File: config.mk
export PLATFORM = ihp-sg13g2
export DESIGN_NAME = select_arb_n_flat
export DESIGN_NICKNAME = d
export VERILOG_FILES = /design/src/rtl/select_arb_n_if.sv /design/src/rtl/select_arb_n.sv /design/src/flat_wrapper.sv
export SDC_FILE = /design/constraint.sdc
export NUM_CORES = 1
export LEC_CHECK = 0
export ABC_AREA = 0
export BUFFER_PORTS_ARGS = -buffer_cell sg13g2_buf_4
export CORE_UTILIZATION = 50
export CTS_CLUSTER_DIAMETER = 40
export DETAILED_ROUTE_END_ITERATION = 16
export MAX_ROUTING_LAYER = Metal4
export PLACE_DENSITY = 0.84
export SYNTH_ARGS = -nofsm -noshare
export SYNTH_HDL_FRONTEND = slang
export SYNTH_SLANG_ARGS = --single-unit
export TNS_END_PERCENT = 30
File: constraint.sdc
create_clock -name clk -period 1.8 [get_ports clk]
set_clock_uncertainty 0.1 [all_clocks]
set_input_delay 0.18 -clock clk [delete_from_list [all_inputs] [get_ports clk]]
set_output_delay 0.18 -clock clk [all_outputs]
set_load 0.01 [all_outputs]
File: src/rtl/select_arb_n_if.sv
// Handshake bundle for select_arb_n: CH producer channels feeding one registered consumer slot.
// master drives producer data, arbitration controls and out_ready; slave is the selector.
interface select_arb_n_if #(
  parameter int WIDTH = 32,
  parameter int CH    = 4,
  localparam int SEL_W = $clog2(CH)
);
  logic [CH*WIDTH-1:0] in_data;
  logic [CH-1:0]       in_valid;
  logic [CH-1:0]       in_ready;
  logic                mode;
  logic [SEL_W-1:0]    order;
  logic [WIDTH-1:0]    out_data;
  logic                out_valid;
  logic                out_ready;
  logic [SEL_W-1:0]    out_ch;

  modport master (
    output in_data, in_valid, mode, order, out_ready,
    input  in_ready, out_data, out_valid, out_ch
  );

  modport slave (
    input  in_data, in_valid, mode, order, out_ready,
    output in_ready, out_data, out_valid, out_ch
  );
endinterface

File: src/rtl/select_arb_n.sv
// N-way selector: fixed (order) or round-robin grant into a single registered output slot.
// Define SELN_XFER_CNT_EN to add a saturating 16-bit xfer_cnt of completed output transfers.
module select_arb_n #(
  parameter int WIDTH = 32,
  parameter int CH    = 4,
  localparam int SEL_W = $clog2(CH)
) (
  input  logic          clk,
  input  logic          rst_n,
  select_arb_n_if.slave bus
`ifdef SELN_XFER_CNT_EN
  ,
  output logic [15:0]   xfer_cnt
`endif
);

  logic [WIDTH-1:0] w_ch_data [CH];
  logic [WIDTH-1:0] r_out_data;
  logic [SEL_W-1:0] r_out_ch;
  logic [SEL_W-1:0] r_ptr;
  logic [SEL_W-1:0] w_grant;
  logic             r_out_valid;
  logic             w_grant_vld;
  logic             w_load_en;
  logic             w_load;

  // Position k steps after base in the rotating scan; base is always < CH.
  function automatic logic [SEL_W-1:0] rr_pos(input logic [SEL_W-1:0] base, input int k);
    int s;
    s = int'(base) + k;
    if (s >= CH) s = s - CH;
    return SEL_W'(s);
  endfunction

  assign w_load_en = !r_out_valid || bus.out_ready;
  assign w_load    = rst_n && w_load_en && w_grant_vld;

  generate
    for (genvar gi = 0; gi < CH; gi++) begin : g_ch
      assign w_ch_data[gi]    = bus.in_data[gi*WIDTH +: WIDTH];
      assign bus.in_ready[gi] = w_load && (int'(w_grant) == gi);
    end
  endgenerate

  always_comb begin
    w_grant     = '0;
    w_grant_vld = 1'b0;
    if (bus.mode) begin
      // Scan from the far end so the channel nearest the pointer is written last and wins.
      for (int k = CH - 1; k >= 0; k--) begin
        if (bus.in_valid[rr_pos(r_ptr, k)]) begin
          w_grant     = rr_pos(r_ptr, k);
          w_grant_vld = 1'b1;
        end
      end
    end else if (int'(bus.order) < CH) begin
      if (bus.in_valid[bus.order]) begin
        w_grant     = bus.order;
        w_grant_vld = 1'b1;
      end
    end
  end

  always_ff @(posedge clk) begin
    if (!rst_n) begin
      r_out_data  <= '0;
      r_out_ch    <= '0;
      r_out_valid <= 1'b0;
      r_ptr       <= '0;
    end else if (w_load) begin
      r_out_data  <= w_ch_data[w_grant];
      r_out_ch    <= w_grant;
      r_out_valid <= 1'b1;
      if (bus.mode) begin
        r_ptr <= (int'(w_grant) == CH - 1) ? '0 : w_grant + SEL_W'(1);
      end
    end else if (bus.out_ready) begin
      r_out_valid <= 1'b0;
    end
  end

  assign bus.out_data  = r_out_data;
  assign bus.out_ch    = r_out_ch;
  assign bus.out_valid = r_out_valid;

`ifdef SELN_XFER_CNT_EN
  logic [15:0] r_xfer_cnt;

  always_ff @(posedge clk) begin
    if (!rst_n) begin
      r_xfer_cnt <= '0;
    end else if (r_out_valid && bus.out_ready && (r_xfer_cnt != 16'hFFFF)) begin
      r_xfer_cnt <= r_xfer_cnt + 16'd1;
    end
  end

  assign xfer_cnt = r_xfer_cnt;
`endif

endmodule

File: src/flat_wrapper.sv
// flat-port wrapper written by rule: the top's interface ports become plain ports
module select_arb_n_flat 
#(
  parameter int WIDTH = 32,
  parameter int CH    = 4,
  localparam int SEL_W = $clog2(CH)
)
  (clk, rst_n, bus_in_data, bus_in_valid, bus_mode, bus_order, bus_out_ready, bus_in_ready, bus_out_data, bus_out_valid, bus_out_ch);
  select_arb_n_if #(.WIDTH(WIDTH), .CH(CH)) bus_i ();
  input  logic clk;
  input  logic rst_n;
  input wire logic [$bits(bus_i.in_data)-1:0] bus_in_data;
  input wire logic [$bits(bus_i.in_valid)-1:0] bus_in_valid;
  input wire logic [$bits(bus_i.mode)-1:0] bus_mode;
  input wire logic [$bits(bus_i.order)-1:0] bus_order;
  input wire logic [$bits(bus_i.out_ready)-1:0] bus_out_ready;
  output wire logic [$bits(bus_i.in_ready)-1:0] bus_in_ready;
  output wire logic [$bits(bus_i.out_data)-1:0] bus_out_data;
  output wire logic [$bits(bus_i.out_valid)-1:0] bus_out_valid;
  output wire logic [$bits(bus_i.out_ch)-1:0] bus_out_ch;
  assign bus_i.in_data = bus_in_data;
  assign bus_i.in_valid = bus_in_valid;
  assign bus_i.mode = bus_mode;
  assign bus_i.order = bus_order;
  assign bus_i.out_ready = bus_out_ready;
  assign bus_in_ready = bus_i.in_ready;
  assign bus_out_data = bus_i.out_data;
  assign bus_out_valid = bus_i.out_valid;
  assign bus_out_ch = bus_i.out_ch;
  select_arb_n #(.WIDTH(WIDTH), .CH(CH)) u_core (.clk(clk), .rst_n(rst_n), .bus(bus_i));
endmodule
File: ihp-sg13g2_excerpts/config.mk
# Some lines of ihp-sg13g2/config.mk
# The design's config.mk overrides what is set with ?=.
export DONT_USE_CELLS += \
sg13g2_lgcp_1 \
sg13g2_sighold \
sg13g2_slgcp_1 \
sg13g2_dfrbp_2
export IO_PLACER_V ?= Metal2
export IO_PLACER_H ?= Metal3
export CORE_MARGIN ?= 17.5
export PLACE_DENSITY ?= 0.65
export MIN_ROUTING_LAYER    ?= Metal2
export MAX_ROUTING_LAYER    ?= Metal5
File: ihp-sg13g2_excerpts/tech.lef
# Some lines of ihp-sg13g2/lef/sg13g2_tech.lef
LAYER Metal2
  TYPE ROUTING ;
  DIRECTION VERTICAL ;
  PITCH 0.48 ;
  WIDTH 0.20 ;
END Metal2
LAYER Metal3
  TYPE ROUTING ;
  DIRECTION HORIZONTAL ;
  PITCH 0.42 ;
  WIDTH 0.20 ;
END Metal3
LAYER Metal4
  TYPE ROUTING ;
  DIRECTION VERTICAL ;
  PITCH 0.48 ;
  WIDTH 0.20 ;
END Metal4
LAYER Metal5
  TYPE ROUTING ;
  DIRECTION HORIZONTAL ;
  PITCH 0.42 ;
  WIDTH 0.20 ;
END Metal5
# Some lines of ihp-sg13g2/lef/sg13g2_stdcell.lef
SITE CoreSite
  CLASS CORE ;
  SIZE 0.48 BY 3.78 ;
END CoreSite
File: ihp-sg13g2_excerpts/setRC.tcl
# Some lines of ihp-sg13g2/setRC.tcl
# Resistance in kohm and capacitance in pF, per um of wire. Final timing uses extracted values instead.
set_layer_rc -layer Metal2 -resistance 2.53519E-03 -capacitance 1.69121E-04
set_layer_rc -layer Metal3 -resistance 1.54329E-03 -capacitance 1.82832E-04
set_layer_rc -layer Metal4 -resistance 6.31424E-04 -capacitance 1.66454E-04
set_layer_rc -layer Metal5 -resistance 6.84051E-04 -capacitance 8.57431E-05
set_wire_rc -signal -resistance 2.07259E-03 -capacitance 1.73072E-04
set_wire_rc -clock -resistance 2.48603E-03 -capacitance 1.44812E-04
File: ihp-sg13g2_excerpts/cells.lib
/* Parts of the Liberty data used for synthesis and timing (excerpt, values as in the source). It
   holds, for a selection of cell families, the type with the most total area after synthesis of the
   first run. Some cells of the worst setup path after layout of the first run are included. Delay
   tables are given for some arcs of that path. Further tables are examples, with their first few
   index points only. Everything else is left out. */
/* ihp-sg13g2/lib/sg13g2_stdcell_typ_1p20V_25C.lib */
library (sg13g2_stdcell_typ_1p20V_25C) {
  delay_model : table_lookup;
  capacitive_load_unit (1,pf);
  leakage_power_unit : "1pW";
  time_unit : "1ns";
  voltage_unit : "1V";
  nom_temperature : 25;
  nom_voltage : 1.2;
  operating_conditions (sg13g2_stdcell_typ_1p20V_25C) {
    process : 1;
    temperature : 25;
    voltage : 1.2;
  }
  lu_table_template (TIMING_DELAY_7x7ds1) {
    variable_1 : input_net_transition;
    variable_2 : total_output_net_capacitance;
  }
  power_lut_template (passive_POWER_7x1ds1) {
    variable_1 : input_transition_time;
  }
  cell (sg13g2_a21oi_1) {
    area : 9.072;
    cell_leakage_power : 114.477;
    pin (Y) {
      direction : "output";
      function : "!((A1*A2)+B1)";
      max_capacitance : 0.3;
    }
    pin (A1) {
      direction : "input";
      capacitance : 0.00301392;
      rise_capacitance : 0.00298592;
      fall_capacitance : 0.00304192;
    }
    pin (A2) {
      direction : "input";
      capacitance : 0.00304949;
      rise_capacitance : 0.00309582;
      fall_capacitance : 0.00300316;
    }
    pin (B1) {
      direction : "input";
      capacitance : 0.00287829;
      rise_capacitance : 0.0029488;
      fall_capacitance : 0.00280779;
    }
  }
  cell (sg13g2_and2_1) {
    area : 9.072;
    pin (X) {
      direction : "output";
      function : "(A*B)";
      max_capacitance : 0.3;
      timing () {
        related_pin : "A";
        timing_sense : positive_unate;
        timing_type : combinational;
        cell_rise (TIMING_DELAY_7x7ds1) {
          index_1 ("0.0186, 0.0966, 0.174, 0.3294, 0.6408, 1.263, 2.5074");
          index_2 ("0.001, 0.0234, 0.039, 0.0648, 0.108, 0.18, 0.3");
          values ( \
            "0.0662975, 0.135082, 0.178785, 0.250414, 0.370133, 0.569514, 0.901405", \
            "0.0984872, 0.168245, 0.211872, 0.283658, 0.403311, 0.603293, 0.934841", \
            "0.119611, 0.190195, 0.234048, 0.305842, 0.425474, 0.624939, 0.957404", \
            "0.149466, 0.222967, 0.266575, 0.337999, 0.457728, 0.657588, 0.989787", \
            "0.189275, 0.270038, 0.31354, 0.384691, 0.503639, 0.703789, 1.03538", \
            "0.24278, 0.336912, 0.380839, 0.4522, 0.570777, 0.769751, 1.10164", \
            "0.314294, 0.430414, 0.478318, 0.550556, 0.670703, 0.870141, 1.2022" \
          );
        }
      }
    }
    pin (A) {
      direction : "input";
      capacitance : 0.00254256;
      rise_capacitance : 0.00254437;
      fall_capacitance : 0.00254074;
    }
    pin (B) {
      direction : "input";
      capacitance : 0.00253612;
      rise_capacitance : 0.0025895;
      fall_capacitance : 0.00248274;
    }
  }
  cell (sg13g2_and3_1) {
    area : 12.7008;
    cell_leakage_power : 146.662;
    pin (X) {
      direction : "output";
      function : "(A*B*C)";
      max_capacitance : 0.3;
    }
    pin (A) {
      direction : "input";
      capacitance : 0.00253572;
      rise_capacitance : 0.0025286;
      fall_capacitance : 0.00254283;
    }
    pin (B) {
      direction : "input";
      capacitance : 0.00251441;
      rise_capacitance : 0.00255653;
      fall_capacitance : 0.00247229;
    }
    pin (C) {
      direction : "input";
      capacitance : 0.00252248;
      rise_capacitance : 0.00257661;
      fall_capacitance : 0.00246835;
    }
  }
  cell (sg13g2_buf_1) {
    area : 7.2576;
    pin (X) {
      direction : "output";
      function : "A";
      max_capacitance : 0.3;
      timing () {
        related_pin : "A";
        timing_sense : positive_unate;
        timing_type : combinational;
        cell_fall (TIMING_DELAY_7x7ds1) {
          index_1 ("0.0186, 0.0966, 0.174, 0.3294, 0.6408, 1.263, 2.5074");
          index_2 ("0.001, 0.0234, 0.039, 0.0648, 0.108, 0.18, 0.3");
          values ( \
            "0.0526983, 0.107891, 0.142774, 0.200168, 0.296146, 0.455843, 0.722237", \
            "0.0854813, 0.142136, 0.177085, 0.234525, 0.330515, 0.491617, 0.756459", \
            "0.105421, 0.163464, 0.198522, 0.256115, 0.352066, 0.511884, 0.778005", \
            "0.132725, 0.194589, 0.229552, 0.287209, 0.383192, 0.54323, 0.809102", \
            "0.16867, 0.237272, 0.27227, 0.32979, 0.425438, 0.585066, 0.851331", \
            "0.212305, 0.292907, 0.329177, 0.387075, 0.482603, 0.641712, 0.908017", \
            "0.262584, 0.362418, 0.402889, 0.463657, 0.559591, 0.719389, 0.985341" \
          );
        }
      }
    }
    pin (A) {
      direction : "input";
      capacitance : 0.00226339;
      rise_capacitance : 0.00229273;
      fall_capacitance : 0.00223405;
    }
  }
  cell (sg13g2_dfrbpq_1) {
    area : 48.9888;
    cell_leakage_power : 510.516;
    pin (Q) {
      direction : "output";
      function : "IQ";
      max_capacitance : 0.3;
    }
    pin (CLK) {
      direction : "input";
      capacitance : 0.00276968;
      rise_capacitance : 0.00296935;
      fall_capacitance : 0.00253673;
      internal_power () {
        rise_power (passive_POWER_7x1ds1) {
          index_1 ("0.0186, 0.0966, 0.174");
          values ( \
            "0.0110468, 0.0106605, 0.0106869" \
          );
        }
      }
    }
    pin (D) {
      direction : "input";
      capacitance : 0.00141962;
      rise_capacitance : 0.00140953;
      fall_capacitance : 0.00142972;
    }
    pin (RESET_B) {
      direction : "input";
      capacitance : 0.00508666;
      rise_capacitance : 0.00509659;
      fall_capacitance : 0.00507838;
    }
    ff (IQ,IQN) {
      clear : "RESET_B'";
      clocked_on : "CLK";
      next_state : "D";
    }
  }
  cell (sg13g2_nand2b_1) {
    area : 9.072;
    pin (Y) {
      direction : "output";
      function : "!(!A_N*B)";
      max_capacitance : 0.3;
      timing () {
        related_pin : "A_N";
        timing_sense : positive_unate;
        timing_type : combinational;
        cell_rise (TIMING_DELAY_7x7ds1) {
          index_1 ("0.0186, 0.0966, 0.174, 0.3294, 0.6408, 1.263, 2.5074");
          index_2 ("0.001, 0.0234, 0.039, 0.0648, 0.108, 0.18, 0.3");
          values ( \
            "0.0520899, 0.117563, 0.161084, 0.23316, 0.35317, 0.5536, 0.887144", \
            "0.0854411, 0.151485, 0.195193, 0.267197, 0.387421, 0.587662, 0.921631", \
            "0.106475, 0.173123, 0.216762, 0.288729, 0.409, 0.609352, 0.943071", \
            "0.136113, 0.205001, 0.248552, 0.320037, 0.440378, 0.640785, 0.97438", \
            "0.176159, 0.251246, 0.294552, 0.365985, 0.48575, 0.68581, 1.01954", \
            "0.230913, 0.318409, 0.361631, 0.432675, 0.552261, 0.75204, 1.08467", \
            "0.301708, 0.409804, 0.456663, 0.529058, 0.649462, 0.848381, 1.18183" \
          );
        }
      }
    }
    pin (A_N) {
      direction : "input";
      capacitance : 0.00224218;
      rise_capacitance : 0.0022721;
      fall_capacitance : 0.00221226;
    }
    pin (B) {
      direction : "input";
      capacitance : 0.00302537;
      rise_capacitance : 0.00314371;
      fall_capacitance : 0.00290704;
    }
  }
  cell (sg13g2_nand3b_1) {
    area : 12.7008;
    cell_leakage_power : 134.524;
    pin (Y) {
      direction : "output";
      function : "!(!A_N*B*C)";
      max_capacitance : 0.3;
    }
    pin (A_N) {
      direction : "input";
      capacitance : 0.00222256;
      rise_capacitance : 0.00225252;
      fall_capacitance : 0.00219259;
    }
    pin (B) {
      direction : "input";
      capacitance : 0.00297309;
      rise_capacitance : 0.00307879;
      fall_capacitance : 0.00286738;
    }
    pin (C) {
      direction : "input";
      capacitance : 0.00298984;
      rise_capacitance : 0.00311115;
      fall_capacitance : 0.00286853;
    }
  }
  cell (sg13g2_o21ai_1) {
    area : 9.072;
    cell_leakage_power : 126.64;
    pin (Y) {
      direction : "output";
      function : "!((A1+A2)*B1)";
      max_capacitance : 0.3;
    }
    pin (A1) {
      direction : "input";
      capacitance : 0.00337155;
      rise_capacitance : 0.00346418;
      fall_capacitance : 0.00327892;
    }
    pin (A2) {
      direction : "input";
      capacitance : 0.0033406;
      rise_capacitance : 0.00352754;
      fall_capacitance : 0.00315366;
    }
    pin (B1) {
      direction : "input";
      capacitance : 0.00320963;
      rise_capacitance : 0.00329962;
      fall_capacitance : 0.00311964;
    }
  }
}
# Use of the excerpt's cells after synthesis of the first run
# synth_cell_usage
cell	n	area_um2
dfrbpq_1	37	1812.6
o21ai_1	69	626.0
a21oi_1	63	571.5
nand3b_1	33	419.1
and3_1	32	406.4
buf_1	8	58.1
and2_1	4	36.3
nand2b_1	3	27.2
other types (25)	178	2068.3
total	427	6025.5

# Worst setup path after layout of the first run, arc by arc
# Loads are pin plus wire capacitance. Wire resistance can move a delay away from a plain table lookup.
# layout_path_start
path_type	register -> output
launch_clock_arrival_ns	0.2251
# layout_path_arcs
cell	pins	edges	input_wire_delay_ns	in_slew_ns	fanout	output_load_pF	cell_delay_ns
dfrbpq_1	CLK to Q	rise to rise	0.0000	0.0423	5	0.0221	0.2291
nand2b_1	A_N to Y	rise to rise	0.0001	0.0966	2	0.0112	0.1154
a21o_1	A1 to X	rise to rise	0.0001	0.0594	2	0.0084	0.1229
nand4_1	C to Y	rise to fall	0.0001	0.0480	1	0.0031	0.1058
buf_2	A to X	fall to fall	0.0000	0.0878	2	0.0150	0.1122
buf_8	A to X	fall to fall	0.0002	0.0366	5	0.0227	0.0792
buf_1	A to X	fall to fall	0.0001	0.0243	6	0.0246	0.1129
nand2_1	B to Y	fall to rise	0.0002	0.0823	3	0.0156	0.0983
and2_1	A to X	rise to rise	0.0001	0.0834	1	0.0048	0.1047
buf_4	A to X	rise to rise	0.0000	0.0342	1	0.0153	0.0908
# layout_capture
t_arrival_ns	1.3977
required_ns	1.5200
slack_ns	0.1223

==> metrics.txt, run 1 <==
maximum root-to-sink buffer count=2; total of buffers placed on input and output ports=~180; standard cell with the maximum stage delay on the critical path=sg13g2_dfrbpq_1; antenna viol nets, final=0; fraction of the cycle the final worst path needs=a little over 90%; setup TNS=0 ns; Iter 0 DRT Violations=slightly above 300; pins over their fanout limit=0; Global Route Metal3 Usage=15.6%; Die Y-Extent=145 um; number of cells in the design after placement=655; Clock Root Buffer=sg13g2_buf_4; final WL=16.8 mm; number of filler cells placed in the layout=about 560; ranking of synthesized cells by instance count=69 x sg13g2_o21ai_1, 63 x sg13g2_a21oi_1, 37 x sg13g2_dfrbpq_1; crit-path cells=nand2b_1 > a21o_1 > nand4_1 > buf_2 > buf_8 > buf_1 > nand2_1 > and2_1 > buf_4; Metal2 Track Usage GR=29.1%; maximum number of pins on one net before global-route repair=9; status=complete, no violations; antenna cell count=0; Maximum Capacitance Violations=0; worst slew pin tran=0.255 ns; post-layout instance count excluding filler cells=669; count of final hold-check violations=0; boundary pin count=177; number of global-route vias before repair=3,844; total power=2390 uW; Mapped Cells=approximately 430; number of sinks on the clock net=37; number of antenna violations at the first check in global routing=0; TritonCTS buffer count=9; global-route wire length before repair=26.0 mm; Tightest Hold Check Type=input pin to flip-flop; number of distinct library cell variants in the gate-level netlist after synthesis=33; highest net fanout along the worst path=6; count of standard-cell rows=28; final routed wire length divided by cell count=25.1 um; Main synth FF type=sg13g2_dfrbpq_1; most congested layer reported by global routing=Metal2; area share of the leading cell type in the synthesized netlist=approximately 30%; Total Die Area=21,000 um2; static leakage=0.261 uW; relative area change from synthesis to final layout=42.8%; total global-route track usage=15.1%; start-to-end type of the worst setup path=flip-flop to primary output; drc violations=0; via count of the routed design=3,791; maximum clock frequency=596 MHz; Crit path buffers/inverters=4; First-pass DRT Iterations=5; CTS hold repair buffers=0; nature of the critical path startpoint=flip-flop; core area=approximately 12,000 um2; synth warn=1; mean post-synth cell area=14.1 um2; proportion of layout cells with a drive suffix above 1=32.0%; maximum ir drop on the vdd rail=0.00559 V; count of pins over their slew limit=0; post-synthesis instance area=around 6000 um2; crit path time final=1.68 ns; nature of the critical path endpoint=primary output; sequential share of the synthesized area=30.1%; Vias per Instance=about 5.7; GR Util Metal4=0.502%; library cell occupying the most area in the post-synthesis netlist=sg13g2_dfrbpq_1; PD cells=278 nW/um2; area taken by flip-flops and latches=1810 um2; clock slew at reported path FFs=0.04 ns; crit-path max cell delay=~0.23 ns; overall overflow remaining after global route=0; final net count=between 800 and 900; number of setup violations in the final report=0; cell types occupying the most area after synthesis=sg13g2_dfrbpq_1 30%, sg13g2_o21ai_1 10%, sg13g2_a21oi_1 9.5%, sg13g2_nand3b_1 7.0%, sg13g2_and3_1 6.7%; Arrival @ worst endpoint=roughly 1.4 ns; level count of the clock H-tree=3; most instantiated library cell after synthesis=sg13g2_o21ai_1; clock insertion delay at the later pin of the skew report=0.23 ns; Max-slew headroom=about 90%; initial cell density of the core=52.0%; kind of cell with the highest combined delay on the critical path=simple AND/OR/NAND/NOR gates; Tap Cells=0; synthesized flop and latch total=37; Routability Congestion=0.717; sum of net half-perimeters after detailed placement=14.5 mm; Multi-input gate area=roughly 3100 um2; overall die width=145 um; clock tree from TritonCTS=done; unrepaired setup endpoints after global routing=no; minimum hold slack=0.0231 ns; required time of the critical path=1.52 ns
## kinds of logic after synthesis
group           after synthesis  share of synthesized area (%)
buf+inv                      80                           18.9
simple gates                164                           27.7
compound gates              140                           21.6
xor+xnor                      1                          0.241
flops                        37                           30.1
other cells                   1                          0.120
mux                           4                           1.23
## registers in the layout, summed over array words and instances (netlist names)
register / flops
u_core.bus.out_valid: 1
u_core.bus.out_data: 32
u_core.bus.out_ch: 2
u_core.r_ptr: 2
## metrics by stage
stage	instance area, um2	util [%]	setup slack [ns]
finish	8610	74.3	0.122
global route	8610	74.3	0.00611
CTS	8590	74.2	0.0790
detailed placement	8440	72.9	0.213
global placement	8440	72.9	0.270
floorplan	6290	-	0.522
## timing repair
item / in CTS / in global routing
setup buffers: 0 / 2
resized for setup: 0 / 0
setup endpoints to repair: 0 / 2
## layout make-up
cell class              count  area share, %
repair buffers            239           36.3
multi-input cells         309           35.6
flip-flops and latches     37           21.1
tie cells                  37           3.12
inverters                  35           2.21
clock buffers               9           1.52
clock inverters             3          0.190
## worst paths after layout
check / cells past startpoint / start / to / slack [ns]
max: 9 / u_core.r_ptr[0] / bus_in_ready[3] / 0.12
min: 3 / rst_n / u_core.bus.out_valid / 0.02
max reg2reg: 11 / u_core.r_ptr[0] / u_core.bus.out_data[13] / 0.13
min reg2reg: 2 / u_core.bus.out_data[0] / u_core.bus.out_data[0] / 0.23
## per-layer routing
| layer | vias up | routed length, um |
|---|---|---|
| Metal5 | - | 0 |
| Metal3 | 160 | 6900 |
| Metal2 | 1688 | 8990 |
| Metal1 | 1943 | - |
| Metal4 | 0 | 909 |
## worst register-to-register path, stage by stage, from the launching register on
cell	delay [ns]
sg13g2_dfrbpq_1	0.22
sg13g2_nand2b_1	0.13
sg13g2_a21o_1	0.13
sg13g2_nand4_1	0.05
sg13g2_buf_2	0.09
sg13g2_buf_1	0.07
sg13g2_buf_1	0.12
sg13g2_buf_1	0.17
sg13g2_buf_1	0.16
sg13g2_nand3_1	0.13
sg13g2_a21oi_1	0.11
sg13g2_nand3b_1	0.09
## layout by cell type, fill, tap and decap left out
cell               n
sg13g2_tiehi      37
sg13g2_or4_1       1
sg13g2_nor2_1      8
sg13g2_and3_1     32
sg13g2_a21oi_2     4
sg13g2_buf_2      13
sg13g2_mux2_1      3
sg13g2_a221oi_1    1
sg13g2_a22oi_1     2
sg13g2_xnor2_1     1
sg13g2_nand3_1    33
sg13g2_nand4_1     1
sg13g2_nand3b_1   33
sg13g2_a21oi_1    63
sg13g2_nor2b_1     7
sg13g2_a21o_1      1
sg13g2_buf_8       4
sg13g2_dfrbpq_1   37
sg13g2_inv_1      38
sg13g2_buf_1      43
sg13g2_nor2_2      1
sg13g2_or3_1       1
sg13g2_and2_1      4
sg13g2_o21ai_1    69
sg13g2_nand2b_1    3
sg13g2_nand2_1    35
sg13g2_nor2b_2     1
sg13g2_mux2_2      1
sg13g2_or2_1       1
sg13g2_and4_1      1
sg13g2_buf_4     188
sg13g2_nand2_2     2
## where the power goes
group,switching (uW),total [uW],internal (uW)
Sequential,39.8,1290,1250
Combinational,309,710,401
Clock,199,387,188
No activity file was read; power rests on OpenSTA's default activity.
==> run 2, diff against run 1 <==
--- a/config.mk
+++ b/config.mk
@@ -6,7 +6,7 @@
 export NUM_CORES = 1
 export LEC_CHECK = 0
 export ABC_AREA = 0
-export BUFFER_PORTS_ARGS = -buffer_cell sg13g2_buf_4
+export BUFFER_PORTS_ARGS = -buffer_cell sg13g2_buf_2
 export CORE_UTILIZATION = 50
 export CTS_CLUSTER_DIAMETER = 40
 export DETAILED_ROUTE_END_ITERATION = 16
==> run 2 against run 1 <==
Cell count up 0.90%. Largest cell class is now multi-input combinational cells. Sequential power about the same. Count of clock-buffer cells in the layout did not move. Power fell by 4.2%. Sequential cell count unchanged. Die area unchanged. Critical path depth did not move. Routed wire length is 4.2% lower. Global-route usage is 0.96 points lower. Critical path type is now flip-flop to flip-flop.
==> metrics.txt, run 2 (same netlist as run 1, synthesis figures left out) <==
global-route wire length before repair=24.8 mm; Total Die Area=21,000 um2; number of sinks on the clock net=37; part of the total power dissipated in sequential elements=roughly 56%; number of global-route vias before repair=between 3,000 and 4,000; number of antenna violations at the first check in global routing=0; clock slew at reported path FFs=0.05 ns; dominant cell type by count on the critical path=sg13g2_buf_1; boundary pin count=177; kind of cell with the highest combined delay on the critical path=simple AND/OR/NAND/NOR gates; total of buffers placed on input and output ports=between 150 and 200; overall overflow remaining after global route=0; number of flip-flops under the largest register name=32; standard cell with the maximum stage delay on the critical path=sg13g2_dfrbpq_1; minimum hold slack=0.0404 ns; count of standard-cell rows=28; pins over their fanout limit=0; cells resized by post-CTS repair=0; Tap Cells=0; Die Y-Extent=between 100 and 150 um; Iter 0 DRT Violations=around 370; Arrival @ worst endpoint=around 1.7 ns; Tightest Hold Check Type=input pin to flip-flop; internal power=1740 uW; crit-path cells=nand2b_1 > a21o_1 > nand4_1 > buf_8 > buf_1 > buf_1 > and3_1 > o21ai_1 > nand3b_1; PD cells=295 nW/um2; maximum ir drop on the vdd rail=0.00410 V; overall die width=roughly 140 um; switching part of the total=a little under a quarter; clock tree from TritonCTS=done; Crit path buffers/inverters=3; final instance area=7750 um2; drc violations=0; maximum root-to-sink buffer count=2; required time of the critical path=1.79 ns; most common cell after layout, fill and taps aside=sg13g2_buf_2; count of final hold-check violations=0; start-to-end type of the worst setup path=flip-flop to flip-flop; post-layout instance count excluding filler cells=675; sum of net half-perimeters after detailed placement=13.6 mm; Vias per Instance=about 5.7; total placed instance area=7590 um2; crit path time final=around 1.7 ns; static leakage=0.288 uW; fraction of the cycle the final worst path needs=93.3%; clock insertion delay at the later pin of the skew report=0.23 ns; final routed wire length divided by cell count=roughly 24 um; maximum clock frequency=596 MHz; commonest cells after routing, fill and taps aside=180 x sg13g2_buf_2, 69 x sg13g2_o21ai_1, 63 x sg13g2_a21oi_1; Gate power share=26.7%; via count of the routed design=approximately 3,800; antenna viol nets, final=0; TritonCTS buffer count=9; total global-route track usage=14.1%; level count of the clock H-tree=3; Final Util=66.9%; relative area change from synthesis to final layout=28.6%; share of total power in the clock network=17.0%; Maximum Capacitance Violations=0; Max-slew headroom=between 90% and 100%; Clock Root Buffer=sg13g2_buf_4; maximum number of pins on one net before global-route repair=9; CTS hold repair buffers=0; number of buffers inserted by post-CTS setup repair=0; nature of the critical path endpoint=flip-flop; initial cell density of the core=52.0%; crit-path max cell delay=between 0.2 and 0.25 ns; count of pins over their slew limit=0; final WL=16.1 mm; final net count=812; First-pass DRT Iterations=4; Routability Congestion=0.723; number of cells in the design after placement=662; worst slew pin tran=between 0.2 and 0.25 ns; status=complete, no violations; nature of the critical path startpoint=flip-flop; proportion of layout cells with a drive suffix above 1=31.1%; antenna cell count=0; highest net fanout along the worst path=8; core area=around 12,000 um2; number of setup violations in the final report=0; power dissipated by switching net loads=546 uW
run 2: cell count changes in the layout (fill, tap and decap cells not counted), sizes merged:
cell and change:
buf +6
run 2: worst paths after layout:
path,to,depth (start not counted),slack (ns),start
max,u_core.bus.out_data[22],9,0.12,u_core.r_ptr[0]
min reg2reg,u_core.bus.out_ch[1],2,0.21,u_core.bus.out_ch[1]
min,u_core.r_ptr[0],2,0.04,rst_n
max reg2reg,u_core.bus.out_data[22],9,0.12,u_core.r_ptr[0]
run 2: cell type report:
type | instances | area (um2)
Clock buffer | 9 | 131
Clock inverter | 3 | 16.3
Fill cell | 626 | 3840
Inverter | 35 | 191
Multi-Input combinational cell | 309 | 3060
Sequential cell | 37 | 1810
Tie cell | 37 | 269
Timing Repair Buffer | 245 | 2260
run 2: layer usage:
layer	wire length, um	vias to the layer above	track usage (%)
Metal5	0	-	-
Metal3	6610	145	14.5
Metal1	-	1956	-
Metal4	745	0	0.131
Metal2	8750	1734	27.6
run 2: per-stage QoR:
stage | setup TNS [ns] | total power (uW) | setup WS (ns)
floorplan | 0 | 1710 | 0.522
global placement | 0 | 1890 | 0.263
detailed placement | 0 | 1910 | 0.137
CTS | 0 | 2300 | 0.131
global route | -0.00144 | 2400 | -0.00144
finish | 0 | 2290 | 0.121
run 2: power groups by stage:
stage	Combinational (uW)	Sequential, uW	Clock, uW
6_report	611	1290	389
5_1_grt	669	1300	438
3_5_place_dp	604	1300	0
3_3_place_gp	586	1300	0
2_1_floorplan	390	1320	0
4_1_cts	607	1290	400
==> run 3, diff against run 2 <==
--- a/config.mk
+++ b/config.mk
@@ -7,11 +7,11 @@
 export LEC_CHECK = 0
 export ABC_AREA = 0
 export BUFFER_PORTS_ARGS = -buffer_cell sg13g2_buf_2
-export CORE_UTILIZATION = 50
+export CORE_UTILIZATION = 45
 export CTS_CLUSTER_DIAMETER = 40
 export DETAILED_ROUTE_END_ITERATION = 16
 export MAX_ROUTING_LAYER = Metal4
-export PLACE_DENSITY = 0.84
+export PLACE_DENSITY = 0.8
 export SYNTH_ARGS = -nofsm -noshare
 export SYNTH_HDL_FRONTEND = slang
 export SYNTH_SLANG_ARGS = --single-unit
==> constraint.sdc (replaced) <==
create_clock -name clk -period 1.4 [get_ports clk]
set_clock_uncertainty 0.1 [all_clocks]
set_input_delay 0.14 -clock clk [delete_from_list [all_inputs] [get_ports clk]]
set_output_delay 0.14 -clock clk [all_outputs]
set_load 0.01 [all_outputs]
==> run 3 against run 2 <==
The flow now finishes with violations (negative setup slack). Non-clock buffer count is 40 higher. Global-route usage is 0.98 points lower. Routed wire length is 8.2% higher. Power is 36% higher. Sequential cell count stayed put. Sequential power is 29% higher. Die area is 8.4% higher. Via count is 4.3% higher. Critical path depth is 1 lower. Critical path type is now flip-flop to primary output. Largest power group unchanged. Highest routed layer unchanged.
==> metrics.txt, run 3 (same netlist as run 1, synthesis figures left out) <==
status=complete, but fails checks; failing checks=negative setup slack; antenna viol nets, final=0; count of final hold-check violations=0; number of setup violations in the final report=35; commonest cells after routing, fill and taps aside=195 x sg13g2_buf_2, 69 x sg13g2_o21ai_1, 53 x sg13g2_buf_1; wire length the detailed router placed on Metal2=approximately 10 mm; kind of cell with the highest combined delay on the critical path=buffers and inverters; standard cell with the maximum stage delay on the critical path=sg13g2_dfrbpq_2; count of standard-cell rows=30; number of antenna violations at the first check in global routing=0; sum of net half-perimeters after detailed placement=about 14 mm; switching part of the total=24.2%; maximum number of pins on one net before global-route repair=9; Min-Delay Path Depth=3; Clock Root Buffer=sg13g2_buf_4; clock slew at reported path FFs=0.04 ns; level count of the clock H-tree=3; overall overflow remaining after global route=0; crit-path max cell delay=around 0.2 ns; proportion of layout cells with a drive suffix above 1=38.7%; pins over their fanout limit=0; maximum clock frequency=656 MHz; Iter 0 DRT Violations=257; drc violations=0; minimum hold slack=0.0184 ns; total global-route track usage=13.2%; Arrival @ worst endpoint=roughly 1.3 ns; clock tree from TritonCTS=done; final routed wire length divided by cell count=24.4 um; Crit path buffers/inverters=3; Metal4 wire length=976 um; Tap Cells=0; nature of the critical path startpoint=flip-flop; Total Die Area=22,700 um2; relative area change from synthesis to final layout=43.5%; final WL=17.4 mm; static leakage=0.345 uW; crit-path cells=nand2_2 > a221oi_1 > buf_1 > o21ai_1 > or3_1 > buf_8 > nor2_2 > buf_2; highest net fanout along the worst path=4; share of total power in the clock network=16.0%; First-pass DRT Iterations=4; count of pins over their slew limit=0; core area=around 13,000 um2; nature of the critical path endpoint=primary output; part of the total power dissipated in sequential elements=53.2%; number of gates on the worst path with buffers counted=8; most common cell after layout, fill and taps aside=sg13g2_buf_2; required time of the critical path=~1.2 ns; fraction of the cycle the final worst path needs=109%; clock insertion delay at the later pin of the skew report=0.22 ns; Tightest Hold Check Type=input pin to flip-flop; number of filler cells placed in the layout=691; Vias per Instance=5.60; Routability Congestion=0.703; number of cells on the worst reg-to-reg path=11; number of global-route vias before repair=3,856; maximum root-to-sink buffer count=2; Final Util=66.2%; total of buffers placed on input and output ports=176; TritonCTS buffer count=9; crit path time final=around 1.5 ns; Die Y-Extent=151 um; routed length on Metal3=between 6 and 7 mm; number of flip-flops under the largest register name=32; final net count=852; Maximum Capacitance Violations=0; overall die width=between 150 and 200 um; via count of the routed design=4,001; worst slew pin tran=0.184 ns; minimum setup slack after placement=-0.108 ns; number of sinks on the clock net=37; maximum ir drop on the vdd rail=0.00735 V; total placed instance area=7790 um2; start-to-end type of the worst setup path=flip-flop to primary output; global-route wire length before repair=24.7 mm; internal power=2360 uW; post-layout worst setup margin=-0.125 ns; unrepaired setup endpoints after global routing=yes; Max-slew headroom=92.7%; initial cell density of the core=46.1%; total power=3120 uW; antenna cell count=0; boundary pin count=177; power dissipated by switching net loads=754 uW; final instance area=8650 um2; PD cells=361 nW/um2; Gate power share=30.8%
## run 3: path summary, 6_finish.rpt
| check | start | endpoint | slack, ns |
|---|---|---|---|
| hold reg to reg | u_core.bus.out_data[14] | u_core.bus.out_data[14] | 0.22 |
| hold / removal | rst_n | u_core.bus.out_valid | 0.02 |
| setup / recovery | u_core.r_ptr[1] | bus_in_ready[1] | -0.13 |
| setup reg to reg | u_core.r_ptr[1] | u_core.bus.out_data[5] | -0.12 |
## run 3: power by group through the flow
stage               Combinational, uW  Clock (uW)  Sequential, uW
detailed placement                814           0            1670
global route                     1040         569            1670
floorplan                         502           0            1690
finish                            960         499            1660
global placement                  791           0            1670
CTS                               838         515            1660
## run 3: metrics by stage
| step | cells | TNS [ns] |
|---|---|---|
| 6_report | 715 | -2.55 |
| 5_1_grt | 715 | -5.46 |
| 4_1_cts | 706 | -0.0372 |
| 3_5_place_dp | 675 | -0.387 |
| 3_3_place_gp | 674 | -0.000448 |
| 2_1_floorplan | 463 | 0 |
## run 3: repair_timing
action	in CTS	in global routing
hold endpoints to repair	0	1
pin swaps	4	14
endpoints found under the setup margin	11	37
hold buffers	0	2
resized for setup	6	73
setup buffers	19	10
## run 3: final cells by class
| class | instances | area [um2] | share of cell area, % |
|---|---|---|---|
| clock buffer | 9 | 131 | 1.51 |
| clock inverter | 3 | 16.3 | 0.189 |
| inverter | 35 | 191 | 2.20 |
| multi-input combinational | 309 | 3200 | 37.0 |
| sequential | 37 | 1820 | 21.0 |
| tie | 37 | 269 | 3.11 |
| timing repair buffer | 285 | 3020 | 35.0 |
## run 3: layer usage
metal | vias to the layer above | part of all wire, % | GRT usage, %
Metal1 | 2042 | - | -
Metal2 | 1786 | 56 | 26.1
Metal3 | 173 | 38 | 13.3
Metal4 | 0 | 5.6 | 0
Metal5 | - | 0 | -
## run 3: tightest hold or removal path, delay by kind of cell
kind                   cells  cell delay, ns
AO/OA/AOI/OAI              1            0.05
buffers and inverters      2            0.12
